`config.mk`:
```
export PLATFORM = asap7
export DESIGN_NAME = trivium_stream
export DESIGN_NICKNAME = d
export VERILOG_FILES = /design/src/rtl/trivium_stream.sv
export SDC_FILE = /design/constraint.sdc
export NUM_CORES = 1
export LEC_CHECK = 0
export BUFFER_PORTS_ARGS = -buffer_cell BUFx2_ASAP7_75t_R
export CORE_ASPECT_RATIO = 0.9
export CORE_MARGIN = 1.5
export CORE_UTILIZATION = 54
export CORNER = BC
export DETAILED_ROUTE_END_ITERATION = 8
export PLACE_DENSITY = 0.79
export SLEW_MARGIN = 15
export SYNTH_ARGS = -nofsm -noshare
export SYNTH_HDL_FRONTEND = slang
export SYNTH_SLANG_ARGS = --single-unit
```
`constraint.sdc`:
```
# times in ps, capacitances in fF
create_clock -name clk -period 1090 [get_ports clk]
set_clock_uncertainty 20 [all_clocks]
set_input_delay 218 -clock clk [delete_from_list [all_inputs] [get_ports clk]]
set_output_delay 218 -clock clk [all_outputs]
set_load 2 [all_outputs]
```
`src/rtl/trivium_stream.sv`:
```
// Trivium keystream generator with WORD_W bits per clock, a valid/ready output stream
// and a run-time key/IV load port that restarts the warm-up phase.
module trivium_stream #(
    parameter int unsigned WORD_W      = 8,
    parameter int unsigned INIT_ROUNDS = 1152,
    parameter logic [79:0] DEFAULT_KEY = 80'h9719CFC92A9FF688F9AA,
    parameter logic [79:0] DEFAULT_IV  = 80'hECBB76B09AFF71D0D151
) (
    input  logic              clk,
    input  logic              rst,
    input  logic              load_valid,
    output logic              load_ready,
    input  logic [79:0]       key_in,
    input  logic [79:0]       iv_in,
    output logic              ks_valid,
    input  logic              ks_ready,
    output logic [WORD_W-1:0] ks_data,
    output logic              busy
);
    localparam int unsigned STATE_W    = 288;
    localparam int unsigned INIT_WORDS = INIT_ROUNDS / WORD_W;
    localparam int unsigned CNT_W      = (INIT_WORDS < 1) ? 1 : $clog2(INIT_WORDS + 1);
    localparam logic [CNT_W-1:0] CNT_LAST = CNT_W'(INIT_WORDS - 1);

    if (!(WORD_W == 1 || WORD_W == 2 || WORD_W == 4 || WORD_W == 8 ||
          WORD_W == 16 || WORD_W == 32 || WORD_W == 64)) begin : g_bad_word_w
        $error("trivium_stream: WORD_W must be one of 1, 2, 4, 8, 16, 32, 64");
    end
    if (INIT_ROUNDS == 0 || (INIT_ROUNDS % WORD_W) != 0) begin : g_bad_init_rounds
        $error("trivium_stream: INIT_ROUNDS must be a nonzero multiple of WORD_W");
    end

    // Bit k of the packed state holds Trivium cell s(k+1).
    function automatic logic [STATE_W-1:0] load_state(input logic [79:0] key,
                                                      input logic [79:0] iv);
        logic [STATE_W-1:0] s;
        s = '0;
        for (int i = 0; i < 80; i++) begin
            s[i]      = key[79-i];
            s[93+i]   = iv[79-i];
        end
        s[287:285] = 3'b111;
        return s;
    endfunction

    function automatic logic step_z(input logic [STATE_W-1:0] s);
        return s[65] ^ s[92] ^ s[161] ^ s[176] ^ s[242] ^ s[287];
    endfunction

    function automatic logic [STATE_W-1:0] step_s(input logic [STATE_W-1:0] s);
        logic t1, t2, t3;
        t1 = s[65] ^ s[92] ^ (s[90] & s[91]) ^ s[170];
        t2 = s[161] ^ s[176] ^ (s[174] & s[175]) ^ s[263];
        t3 = s[242] ^ s[287] ^ (s[285] & s[286]) ^ s[68];
        return {s[286:177], t2, s[175:93], t1, s[91:0], t3};
    endfunction

    localparam logic [STATE_W-1:0] RESET_STATE = load_state(DEFAULT_KEY, DEFAULT_IV);

    typedef enum logic {INIT, RUN} state_e;

    state_e             state_q, state_d;
    logic [STATE_W-1:0] s_q, s_d, s_adv;
    logic [CNT_W-1:0]   cnt_q, cnt_d;
    logic               ks_valid_q, ks_valid_d;
    logic [WORD_W-1:0]  ks_data_q, ks_data_d, z_word;
    logic               busy_q, busy_d;
    logic               load_ready_q, load_ready_d;
    logic               load_acc, slot_free;

    // WORD_W single-bit steps unrolled; bit j of the word is the output of step j.
    always_comb begin
        s_adv  = s_q;
        z_word = '0;
        for (int j = 0; j < WORD_W; j++) begin
            z_word[j] = step_z(s_adv);
            s_adv     = step_s(s_adv);
        end
    end

    always_comb begin
        state_d    = state_q;
        s_d        = s_q;
        cnt_d      = cnt_q;
        ks_valid_d = ks_valid_q;
        ks_data_d  = ks_data_q;
        load_acc   = load_valid && load_ready_q;
        slot_free  = !ks_valid_q || ks_ready;
        case (state_q)
            INIT: begin
                s_d   = s_adv;
                cnt_d = cnt_q + CNT_W'(1);
                if (cnt_q == CNT_LAST) begin
                    state_d = RUN;
                end
            end
            RUN: begin
                // A reload wins over output generation and drops any pending word.
                if (load_acc) begin
                    s_d        = load_state(key_in, iv_in);
                    cnt_d      = '0;
                    state_d    = INIT;
                    ks_valid_d = 1'b0;
                end else if (slot_free) begin
                    ks_data_d  = z_word;
                    s_d        = s_adv;
                    ks_valid_d = 1'b1;
                end
            end
            default: state_d = INIT;
        endcase
        busy_d       = (state_d == INIT);
        load_ready_d = (state_d == RUN);
    end

    always_ff @(posedge clk or posedge rst) begin
        if (rst) begin
            state_q      <= INIT;
            s_q          <= RESET_STATE;
            cnt_q        <= '0;
            ks_valid_q   <= 1'b0;
            ks_data_q    <= '0;
            busy_q       <= 1'b1;
            load_ready_q <= 1'b0;
        end else begin
            state_q      <= state_d;
            s_q          <= s_d;
            cnt_q        <= cnt_d;
            ks_valid_q   <= ks_valid_d;
            ks_data_q    <= ks_data_d;
            busy_q       <= busy_d;
            load_ready_q <= load_ready_d;
        end
    end

    assign ks_valid   = ks_valid_q;
    assign ks_data    = ks_data_q;
    assign busy       = busy_q;
    assign load_ready = load_ready_q;

endmodule
```
# Word-level counts from Yosys, hierarchy flattened

Cells that the tools add are included.

Add/subtract/negate cells: 1
Equal/unequal tests: 3
Mux-type cells: 10
Bitwise logic cells: 131
Reductions and logical operators: 6

Operators with widths:

| kind                                                             | number |
|---|---|
| 288-bit 2-to-1 mux                                               | 2 |
| 288-bit one-hot mux with 2 select lines                          | 1 |
| 1-bit bitwise XOR                                                | 104 |
| 1-bit bitwise AND                                                | 24 |
| 8-bit one-hot mux with 2 select lines                            | 1 |
| 8-bit by 1-bit adder with 8-bit output (second input constant)   | 1 |
| 8-bit == test (second input constant)                            | 1 |
| 8-bit 2-to-1 mux                                                 | 1 |
| 1-bit 2-to-1 mux                                                 | 4 |
| 3-bit by 2-bit != test with 1-bit output (second input constant) | 1 |
| 1-bit NOT                                                        | 3 |
| 3-bit AND reduction                                              | 1 |
| 2-bit != test (second input constant)                            | 1 |
| 1-bit one-hot mux with 2 select lines                            | 1 |
| 2-bit AND reduction                                              | 1 |
| 2-bit nonzero test                                               | 1 |
| 1-bit logical AND                                                | 1 |
| 1-bit zero test                                                  | 1 |
| 1-bit logical OR                                                 | 1 |

Register bits: 307
Input bits: 164
Output and inout port bits: 11
Word-level logic and storage cells: 157

# Depth between registers and ports, before layout

Gate-level depths: netlist of run 1.

Word-level depth: 6
Gate-level depth with buffers: 8
Gate-level depth less buffers: 4

# Worst setup path before layout of run 1

OpenSTA, ideal clock, no wires.

Kind: input to register
From: in ks_ready
To: reg ks_data_q[0] (netlist: ks_data[0])
Library setup time: 14.7 ps
Arrival time: 321.4 ps
Data required time: 1,055.3 ps
Path slack: 733.9 ps
Cell stages on the path: 6
Path buffers: 2
Cell sequence: NOR2x1 -> OR3x1 -> BUFx2 -> BUFx2 -> NAND2x1 -> OA21x2

Cells in the longest elaborated chain, start to end: 2

Ends and longest elaborated chain:

| item                          | RTL line | RTL |
|---|---|---|
| start, declared               | 16       | `input logic ks_ready,` |
| 1-bit logical OR              | 88       | `slot_free = !ks_valid_q \|\| ks_ready;` |
| 3-bit AND reduction (no line) | -        |  |
| end signal, assigned          | 130      | `ks_data_q <= ks_data_d;` |
| end, declared                 | 66       | `logic [WORD_W-1:0] ks_data_q, ks_data_d, z_word;` |

No other way between the ends.
A chain may end at the register's enable or synchronous reset.

# Worst setup path in the final report of run 1

From: in load_valid
To: reg s_q[188]

Cells in the longest elaborated chain, start to end: 3
Elaborated cells between the ends (all ways): 4
Those cells by class: 1 x eq/ne; 2 x mux; 1 x reduce/logical

Ends and longest elaborated chain:

| item                                    | RTL line | RTL |
|---|---|---|
| start, declared                         | 11       | `input logic load_valid,` |
| 1-bit logical AND (*)                   | 87       | `load_acc = load_valid && load_ready_q;` |
| 288-bit 2-to-1 mux                      | 99       | `if (load_acc) begin` |
| 288-bit one-hot mux with 2 select lines | 89       | `case (state_q)` |
| end signal, assigned                    | 119      | `s_q <= RESET_STATE;` |
| end signal, assigned                    | 127      | `s_q <= s_d;` |
| end, declared                           | 63       | `logic [STATE_W-1:0] s_q, s_d, s_adv;` |

Every way passes the cells marked *; elsewhere a longest branch is shown, timed or not.

==> results.toml, run 1 <==
[status]
status = "finished, violations left"
failed_checks = "slew limit"

[sta]
setup_tns_ps = 0
fin_crit_sh_pct = 60.83
post-route-min-period_ps = 663.0
whs_ps = 16.25
setup_ws_ps = 427.0
slew_violations = 101
hold_viol_final = 0
clock.fmax_ghz = 1.508
worst_pin_slew_ps = 426.3
rsz0062_at_grt = "false"
max-slew-margin-rel_pct = -33.21
setup_violations = 0

[routing]
wire_per_inst_um = 2.426
antenna_left = 0
vias = 14960
drt-initial-drc-count = 555
routed_wirelength_um = 4624
wl_m3_um = 2248
routed_via_density = 7.851
drtPass1Iterations = 4
m2Wirelength_um = 1615
drc = 0
dr_wl_m4_um = 547

[die]
initial_core_util_pct = 54.44
core_area_um2 = 411.0
die_h_um = 22.31
core.rowCount = 71
ios = 175
die_area_um2 = 545.6
die_w_um = 24.46

[logic_synthesis]
synthXorXnorAreaFrac_pct = 6.451
synthSimpleGateAreaFrac_pct = 2.196
synth_top_area_share_pct = 52.01
yosysSeqAreaShare_pct = 52.01
ys_ff_latch = 307
synth_largest_area_cell = "DFFASRHQNx1"
post_synth.cell_area_avg_um2 = 0.1642
yosys_warnings = 1
synth_adder_area_share_pct = 0
syn_inst = 1363
yosys-top-cells-area = "DFFASRHQNx1, OAI22x1, OA211x2"
synth_compound_area_share_pct = 31.53
synth_comb_area_leader = "compound AO/OA/AOI/OAI gates"
synth_area_um2 = 223.7
yosysUniqueCellTypes = 31

[worst_setup_path]
cp_cell_sequence = "BUFx3 -> NAND2x2 -> NAND2x2 -> BUFx6f -> OAI22x1"
critPathMaxStageDelay_ps = 118
cp-start-kind = "input pin"
cp_num_buf_inv = 2
arrival_ps = 691
cp_max_fo = 84
critPathRequiredTime_ps = 1118
worstSetupEndpointType = "register"
critPathSlowestCell = "NAND2x2"
path_delay_family = "simple AND/OR/NAND/NOR gates"
cpMostUsedCell = "NAND2x2"
criticalPathCategory = "in -> reg"

[clock_network]
numCtsBuffers = 17
clk_path_buf_depth = 3
cts_setup_buffers = 0
path_clk_slew_ps = 16
cts_tree = "built"
cts_hold_buf = 0
cts.sinks = 307
ctsRootBufferMaster = "BUFx8"
clkLatencyLatePin_ps = 67
cts_max_level = 1
cts_resized = 0

[place]
place.gp.congestion = 0.5637
dp_hpwl_um = 3152
io_buffers = 174
pre_cts_slack_ps = 419.6
placed_cells = 1877
place_area_um2 = 245.8

[job]
maxCapViolations = 0

[power]
seqPwrFrac_pct = 43.0
p_sw_uw = 776.2
p_int_mw = 1.576
swShare_pct = 33.00
clkPwrFrac_pct = 12.7
p_per_area_nw_per_um2 = 9316
finalPower_mw = 2.352
p_leak_nw = 104.2
pwr-share-comb_pct = 44.3
vdd_ir_drop_max_uv = 3419

[grt]
grt_pass1_wl_um = 7254
first_global_vias = 13370
grt_max_degree = 152
overflow = 0
track_usage_pct = 9.916

[hold_path]
hold_path.class = "reg -> reg"

[cells_and_area]
stdcell_area_um2 = 252.5
diodes = 0
final_cells = 1906
fin_nets = 1919
syn2layout_area_growth_pct = 12.84
fin_util_pct = 61.44
nFillCells = 1950
layout-drive-gt1-share_pct = 26.59
final_cell_mix = "DFFASRHQNx1, TIEHIx1, INVx1"
## cell usage after synthesis (all sizes together)
cell type  count
DFFASRHQN    307
INV          179
AO21         165
OA211        145
AOI21        143
OAI22        124
BUF          119
XNOR2         81
NOR2          28
AO32          17
NAND2         11
OA21           9
XOR2           9
OAI21          6
OR3            6
AOI22          3
AND2           2
OR2            2
AND3           1
AND4           1
AO31           1
AOI211         1
NOR3           1
OR4            1
TIEHI          1
## logic make-up after synthesis
family	count (synthesis)
xor gates and xnor gates	90
DFF	307
buffers and inverters	298
other	1
AOI/OAI and AO/OA	614
and+or+nand+nor	53
## layout make-up
class	instances	area [um^2]	share of cell area [%]
sequential	307	116.4	46.09
multi-input combinational	757	90.02	35.65
timing repair buffer	186	14.27	5.653
tie	307	13.43	5.318
inverter	179	7.932	3.141
clock buffer	23	5.817	2.304
tap	142	4.141	1.640
clock inverter	5	0.4957	0.1963
## final timing paths
path / start / to / slack (ps) / cells after the start
worst min-delay path: s_q[255] / s_q[263] / 16 / 1
worst max register to register: load_ready / s_q[188] / 568 / 5
min in group asynchronous: rst / s_q[27] / 143 / 2
worst min register to register: s_q[255] / s_q[263] / 16 / 1
worst max-delay path: load_valid / s_q[188] / 427 / 5
max in group asynchronous: rst / s_q[168] / 660 / 4
## power groups by stage
| stage | Combinational, mW | Clock [mW] | Sequential [mW] |
|---|---|---|---|
| global placement | 1.02 | 0 | 1.01 |
| CTS | 1.04 | 0.300 | 1.01 |
| floorplan | 0.940 | 0 | 0.989 |
| detailed placement | 1.04 | 0 | 1.02 |
| global route | 1.08 | 0.312 | 1.02 |
| finish | 1.04 | 0.299 | 1.01 |
## per-layer routing
layer	GRT usage (%)	share of wire, %
M7	0	0
M3	19.37	49
M4	1.622	12
M6	0	0
M5	2.598	4.6
M2	25.28	35
## registers in the layout (all words and copies together), names as in the netlist
name,count
s_q,288
cnt_q,8
ks_data,8
busy,1
ks_valid,1
load_ready,1
Note: power is estimated with default switching activity, not from simulation.
==> run 2: changes to the inputs <==
--- a/config.mk
+++ b/config.mk
@@ -5,10 +5,11 @@
 export SDC_FILE = /design/constraint.sdc
 export NUM_CORES = 1
 export LEC_CHECK = 0
+export ABC_AREA = 1
 export BUFFER_PORTS_ARGS = -buffer_cell BUFx2_ASAP7_75t_R
 export CORE_ASPECT_RATIO = 0.9
 export CORE_MARGIN = 1.5
-export CORE_UTILIZATION = 54
+export CORE_UTILIZATION = 57
 export CORNER = BC
 export DETAILED_ROUTE_END_ITERATION = 8
 export PLACE_DENSITY = 0.79
==> constraint.sdc (replaced) <==
# times in ps, capacitances in fF
create_clock -name clk -period 647 [get_ports clk]
set_clock_uncertainty 20 [all_clocks]
set_input_delay 129.4 -clock clk [delete_from_list [all_inputs] [get_ports clk]]
set_output_delay 129.4 -clock clk [all_outputs]
set_load 2 [all_outputs]
==> results.toml, run 2 <==
[worst_setup_path]
cp-start-kind = "input pin"
cp_cell_sequence = "BUFx2 -> BUFx6f -> BUFx16f -> NAND2x2 -> INVx4 -> BUFx6f -> AOI21x1 -> AOI22x1"
critPathRequiredTime_ps = 680
reg2reg_to = "s_q[98]"
critPathSlowestCell = "NAND2x2"
criticalPathCategory = "in -> reg"
cpMostUsedCell = "BUFx6f"
reg2reg_setup_slack_ps = 205
worstSetupEndpointType = "register"
arrival_ps = 544
cp_num_buf_inv = 5
reg2regPathDepth = 6
r2r_start = "load_ready"
cp_max_fo = 79
critPathMaxStageDelay_ps = 72
path_delay_family = "buffers and inverters"

[clock_network]
cts_setup_buffers = 0
cts_tree = "built"
numCtsBuffers = 17
ctsRootBufferMaster = "BUFx8"
path_clk_slew_ps = 18
cts.sinks = 307
clk_path_buf_depth = 3
cts_max_level = 1
cts_resized = 0
cts_hold_buf = 0
clkLatencyLatePin_ps = 67

[power]
pwr-share-comb_pct = 39.5
p_leak_nw = 126.6
seqPwrFrac_pct = 46.2
finalPower_mw = 3.656
clkPwrFrac_pct = 14.3
p_int_mw = 2.323
vdd_ir_drop_max_uv = 4872
p_sw_mw = 1.333
p_per_area_nw_per_um2 = 14040
swShare_pct = 36.46

[routing]
drtPass1Iterations = 4
drc = 0
vias = 15250
drt-initial-drc-count = 525
wl_m3_um = 2283
routed_via_density = 8.101
antenna_left = 0
dr_wl_m4_um = 610
routed_wirelength_um = 4831
wire_per_inst_um = 2.566
m2Wirelength_um = 1785

[logic_synthesis]
yosysSeqAreaShare_pct = 49.95
post_synth.cell_area_avg_um2 = 0.1747
yosys_warnings = 1
ys_top_cells_by_count = "DFFASRHQNx1, AOI21x1, AOI22x1"
synth_top_area_share_pct = 49.95
syn_inst = 1334
ys_ff_latch = 307
synth_area_um2 = 233.0
synth_top_flop_cell = "DFFASRHQNx1"
yosysMostFrequentCell = "DFFASRHQNx1"
synth_largest_area_cell = "DFFASRHQNx1"
yosys-top-cells-area = "DFFASRHQNx1, AOI22x1, AOI21x1"
async_flop_share_pct = 100.0
yosysUniqueCellTypes = 31

[sta]
fin_crit_sh_pct = 78.89
post-route-min-period_ps = 510.4
worst_pin_slew_ps = 228.4
clock.fmax_ghz = 1.959
setup_tns_ps = 0
rsz0062_at_grt = "false"
max-slew-margin-rel_pct = 28.61
slew_violations = 0
hold_viol_final = 0
setup_violations = 0

[die]
core_area_um2 = 402.1
ios = 175
die_h_um = 22.18
die_w_um = 24.31
core.rowCount = 70
initial_core_util_pct = 57.94
die_area_um2 = 539.2

[hold_path]
hp-start = "s_q[211]"
whs_path_depth = 1
hold_path.class = "reg -> reg"
hold_end = "s_q[219]"

[cells_and_area]
diodes = 0
largest_reg_flops = 288
fin_util_pct = 64.75
layout-drive-gt1-share_pct = 18.01
fin_nets = 1897
regArea_um2 = 116.4
nFillCells = 1983
top_register = "s_q"
multi_input_area_um2 = 100.2
final_cell_mix = "DFFASRHQNx1, TIEHIx1, BUFx2"
syn2layout_area_growth_pct = 11.75

[status]
status = "completed"

[grt]
first_global_vias = 13410
grt_max_degree = 120
track_usage_pct = 10.64
grt_pass1_wl_um = 7511
overflow = 0

[job]
maxCapViolations = 0

[place]
io_buffers = 174
place.gp.congestion = 0.5756
dp_hpwl_um = 3390
run 2: worst max-delay path by stage:
stage	startpoint	to	cells past startpoint
after floorplan	rst	busy	1
final	load_valid	s_q[168]	8
after detailed placement	load_valid	s_q[169]	7
after global routing	load_valid	s_q[169]	8
after CTS	load_valid	s_q[169]	7
after global placement	load_valid	s_q[169]	7
run 2: routing by layer:
| metal | track usage [%] | share of wire (%) | up-vias |
|---|---|---|---|
| M1 | - | - | 5216 |
| M2 | 27.80 | 37 | 8793 |
| M3 | 19.74 | 47 | 1116 |
| M4 | 2.848 | 13 | 129 |
| M5 | 2.220 | 3.1 | 0 |
| M6 | 0 | 0 | 0 |
| M7 | 0 | 0 | - |
run 2: layout make-up:
cell class | count | area share, %
Timing Repair Buffer | 198 | 6.194
Inverter | 73 | 1.350
Clock buffer | 25 | 2.430
Clock inverter | 4 | 0.1344
Tap cell | 140 | 1.568
Tie cell | 307 | 5.158
Multi-Input combinational cell | 829 | 38.47
Sequential cell | 307 | 44.70
run 2: power groups by stage:
stage	clock (mW)	combinational, mW	sequential, mW
floorplan	0	1.32	1.62
CTS	0.527	1.44	1.69
finish	0.521	1.45	1.69
global placement	0	1.42	1.70
global route	0.546	1.50	1.71
detailed placement	0	1.44	1.70
run 2: cell families (layout without fill, tap and decap cells):
group / Yosys count / in the layout / share of synthesized area [%]
xor gates and xnor gates: 64 / 64 / 4.406
buffers and inverters: 197 / 300 / 7.096
AOI/OAI and AO/OA: 625 / 625 / 32.96
other: 1 / 307 / 0.01877
DFF: 307 / 307 / 49.95
and+or+nand+nor: 140 / 140 / 5.569
run 2: worst reg2reg max path, stage by stage, from the launching register on:
cell and delay (ps):
DFFASRHQNx1 71, NOR2x2 27, NAND2x2 62, INVx11 37
BUFx6f 101, NAND2x1 106, OAI21x1 13
run 2: stage by stage:
| stage | setup slack (ps) | instance area, um^2 | hold slack, ps | std cells |
|---|---|---|---|---|
| floorplan | 43.31 | 246.4 | 16.33 | 1640 |
| global placement | 190.5 | 253.0 | 17.17 | 1852 |
| detailed placement | 188.4 | 253.0 | 17.25 | 1852 |
| CTS | 256.1 | 259.7 | 14.52 | 1881 |
| global route | 187.9 | 260.4 | 15.25 | 1883 |
| finish | 136.6 | 260.4 | 13.31 | 1883 |
==> run 3: changes to the inputs <==
==> constraint.sdc (replaced) <==
# times in ps, capacitances in fF
create_clock -name clk -period 500 [get_ports clk]
set_clock_uncertainty 20 [all_clocks]
set_input_delay 100 -clock clk [delete_from_list [all_inputs] [get_ports clk]]
set_output_delay 100 -clock clk [all_outputs]
set_load 2 [all_outputs]
==> results.toml, run 3 (synthesis results as in run 2) <==
[status]
status = "completed"

[place]
dp_hpwl_um = 3398
placed_cells = 1858
place.gp.congestion = 0.5916
io_buffers = 174

[routing]
drc = 0
routed_wirelength_um = 4894
drt-initial-drc-count = 377
vias = 15310
routed_via_density = 8.102
antenna_left = 0
drtPass1Iterations = 4
wire_per_inst_um = 2.591

[power]
pwr-share-comb_pct = 39.6
clkPwrFrac_pct = 14.1
vdd_ir_drop_max_uv = 7019
p_sw_mw = 1.735
p_leak_nw = 126.9
swShare_pct = 36.73
seqPwrFrac_pct = 46.3
p_per_area_nw_per_um2 = 18130
p_int_mw = 2.989
finalPower_mw = 4.724

[worst_setup_path]
critPathRequiredTime_ps = 527
criticalPathCategory = "reg -> reg"
critPathSlowestCell = "DFFASRHQNx1"
cp_num_buf_inv = 3
cp_max_fo = 56
reg2reg_to = "s_q[62]"
worstSetupEndpointType = "register"
arrival_ps = 371
cp_cell_sequence = "INVx2 -> NAND2x2 -> INVx4 -> BUFx6f -> AOI21x1 -> AOI22x1"
cp-startpoint = "load_ready"
cp-start-kind = "register"
r2r_start = "load_ready"
critPathMaxStageDelay_ps = 70
reg2reg_setup_slack_ps = 156
path_delay_family = "buffers and inverters"
reg2regPathDepth = 6

[die]
die_area_um2 = 539.2
die_h_um = 22.18
ios = 175
initial_core_util_pct = 57.94
core.rowCount = 70
core_area_um2 = 402.1
die_w_um = 24.31

[grt]
busiest_layer = "M2"
m2_usage_pct = 27.95
track_usage_pct = 10.78
grt.m4_usage_pct = 2.518
grt_max_degree = 119
gr-usage-m3_pct = 20.76
grt_pass1_wl_um = 7619
overflow = 0
first_global_vias = 13650

[cells_and_area]
final_cells = 1889
fin_nets = 1903
largest_reg_flops = 288
diodes = 0
nFillCells = 2010
syn2layout_area_growth_pct = 11.86
top_register = "s_q"
final_cell_mix = "DFFASRHQNx1, TIEHIx1, BUFx2"
layout-drive-gt1-share_pct = 18.30

[hold_path]
hold_path.class = "reg -> reg"
hp-start = "s_q[268]"
whs_path_depth = 1
hold_end = "s_q[276]"

[clock_network]
cts_resized = 0
cts_setup_buffers = 0
clk_path_buf_depth = 3
cts.sinks = 307
ctsRootBufferMaster = "BUFx8"
clkLatencyLatePin_ps = 66
cts_tree = "built"
path_clk_slew_ps = 15
cts_hold_buf = 0
cts_max_level = 1
numCtsBuffers = 17

[sta]
fin_crit_sh_pct = 68.86
rsz0062_at_grt = "false"
slew_violations = 0
max-slew-margin-rel_pct = 7.794
hold_viol_final = 0
clock.fmax_ghz = 2.905
worst_pin_slew_ps = 295.1
setup_violations = 0
post-route-min-period_ps = 344.3
setup_tns_ps = 0

[job]
maxCapViolations = 0
[run 3: cell count changes in the layout (fill, tap and decap cells not counted)]
cell    previous run  this run
BUFx6f            15        14
INVx4              1         5
BUFx2            176       175
BUFx8              7         5
BUFx3              7        14
INVx3              3         4
INVx5              2         0
[run 3: routing by layer]
| metal | routed length [um] | vias to the layer above |
|---|---|---|
| M5 | 130 | 2 |
| M6 | 0 | 0 |
| M7 | 0 | - |
| M1 | - | 5228 |
| M3 | 2363 | 1171 |
| M2 | 1770 | 8781 |
| M4 | 629 | 123 |
[run 3: worst reg2reg max path: stages, from the launching register on]
cell,delay (ps)
DFFASRHQNx1,70
INVx2,26
NAND2x2,18
INVx4,25
BUFx6f,128
AOI21x1,23
AOI22x1,15
[run 3: worst max-delay path by stage]
stage	end	slack, ps	cells past startpoint
6_report	s_q[62]	156	6
5_1_grt	s_q[55]	166	6
4_1_cts	load_ready	190	2
3_5_place_dp	s_q[127]	161	7
3_3_place_gp	s_q[127]	169	7
2_1_floorplan	busy	75	1
[run 3: cell type report]
cell class	instances	area, um^2	share of cell area [%]
flip-flops and latches	307	116.4	44.65
multi-input cells	829	100.2	38.43
inverters	73	3.514	1.348
clock buffers	22	5.905	2.266
clock inverters	7	0.5686	0.2182
well taps	140	4.082	1.566
repair buffers	204	16.59	6.366
tie cells	307	13.43	5.152
[run 3: stage by stage]
stage | hold slack (ps) | setup slack [ps] | area [um^2] | utilization [%]
final | 14.54 | 155.7 | 260.6 | 64.81
after detailed placement | 17.48 | 161.0 | 253.5 | 63.04
after global routing | 16.61 | 165.6 | 260.6 | 64.81
after global placement | 17.20 | 169.2 | 253.5 | 63.04
after CTS | 14.93 | 190.5 | 260.0 | 64.65
after floorplan | 16.33 | 74.83 | 246.4 | -
[run 3: power groups by stage]
| stage | sequential [mW] | combinational, mW | clock (mW) |
|---|---|---|---|
| after floorplan | 2.09 | 1.71 | 0 |
| after global placement | 2.20 | 1.83 | 0 |
| after global routing | 2.21 | 1.95 | 0.692 |
| final | 2.19 | 1.87 | 0.665 |
| after CTS | 2.18 | 1.86 | 0.668 |
| after detailed placement | 2.20 | 1.86 | 0 |
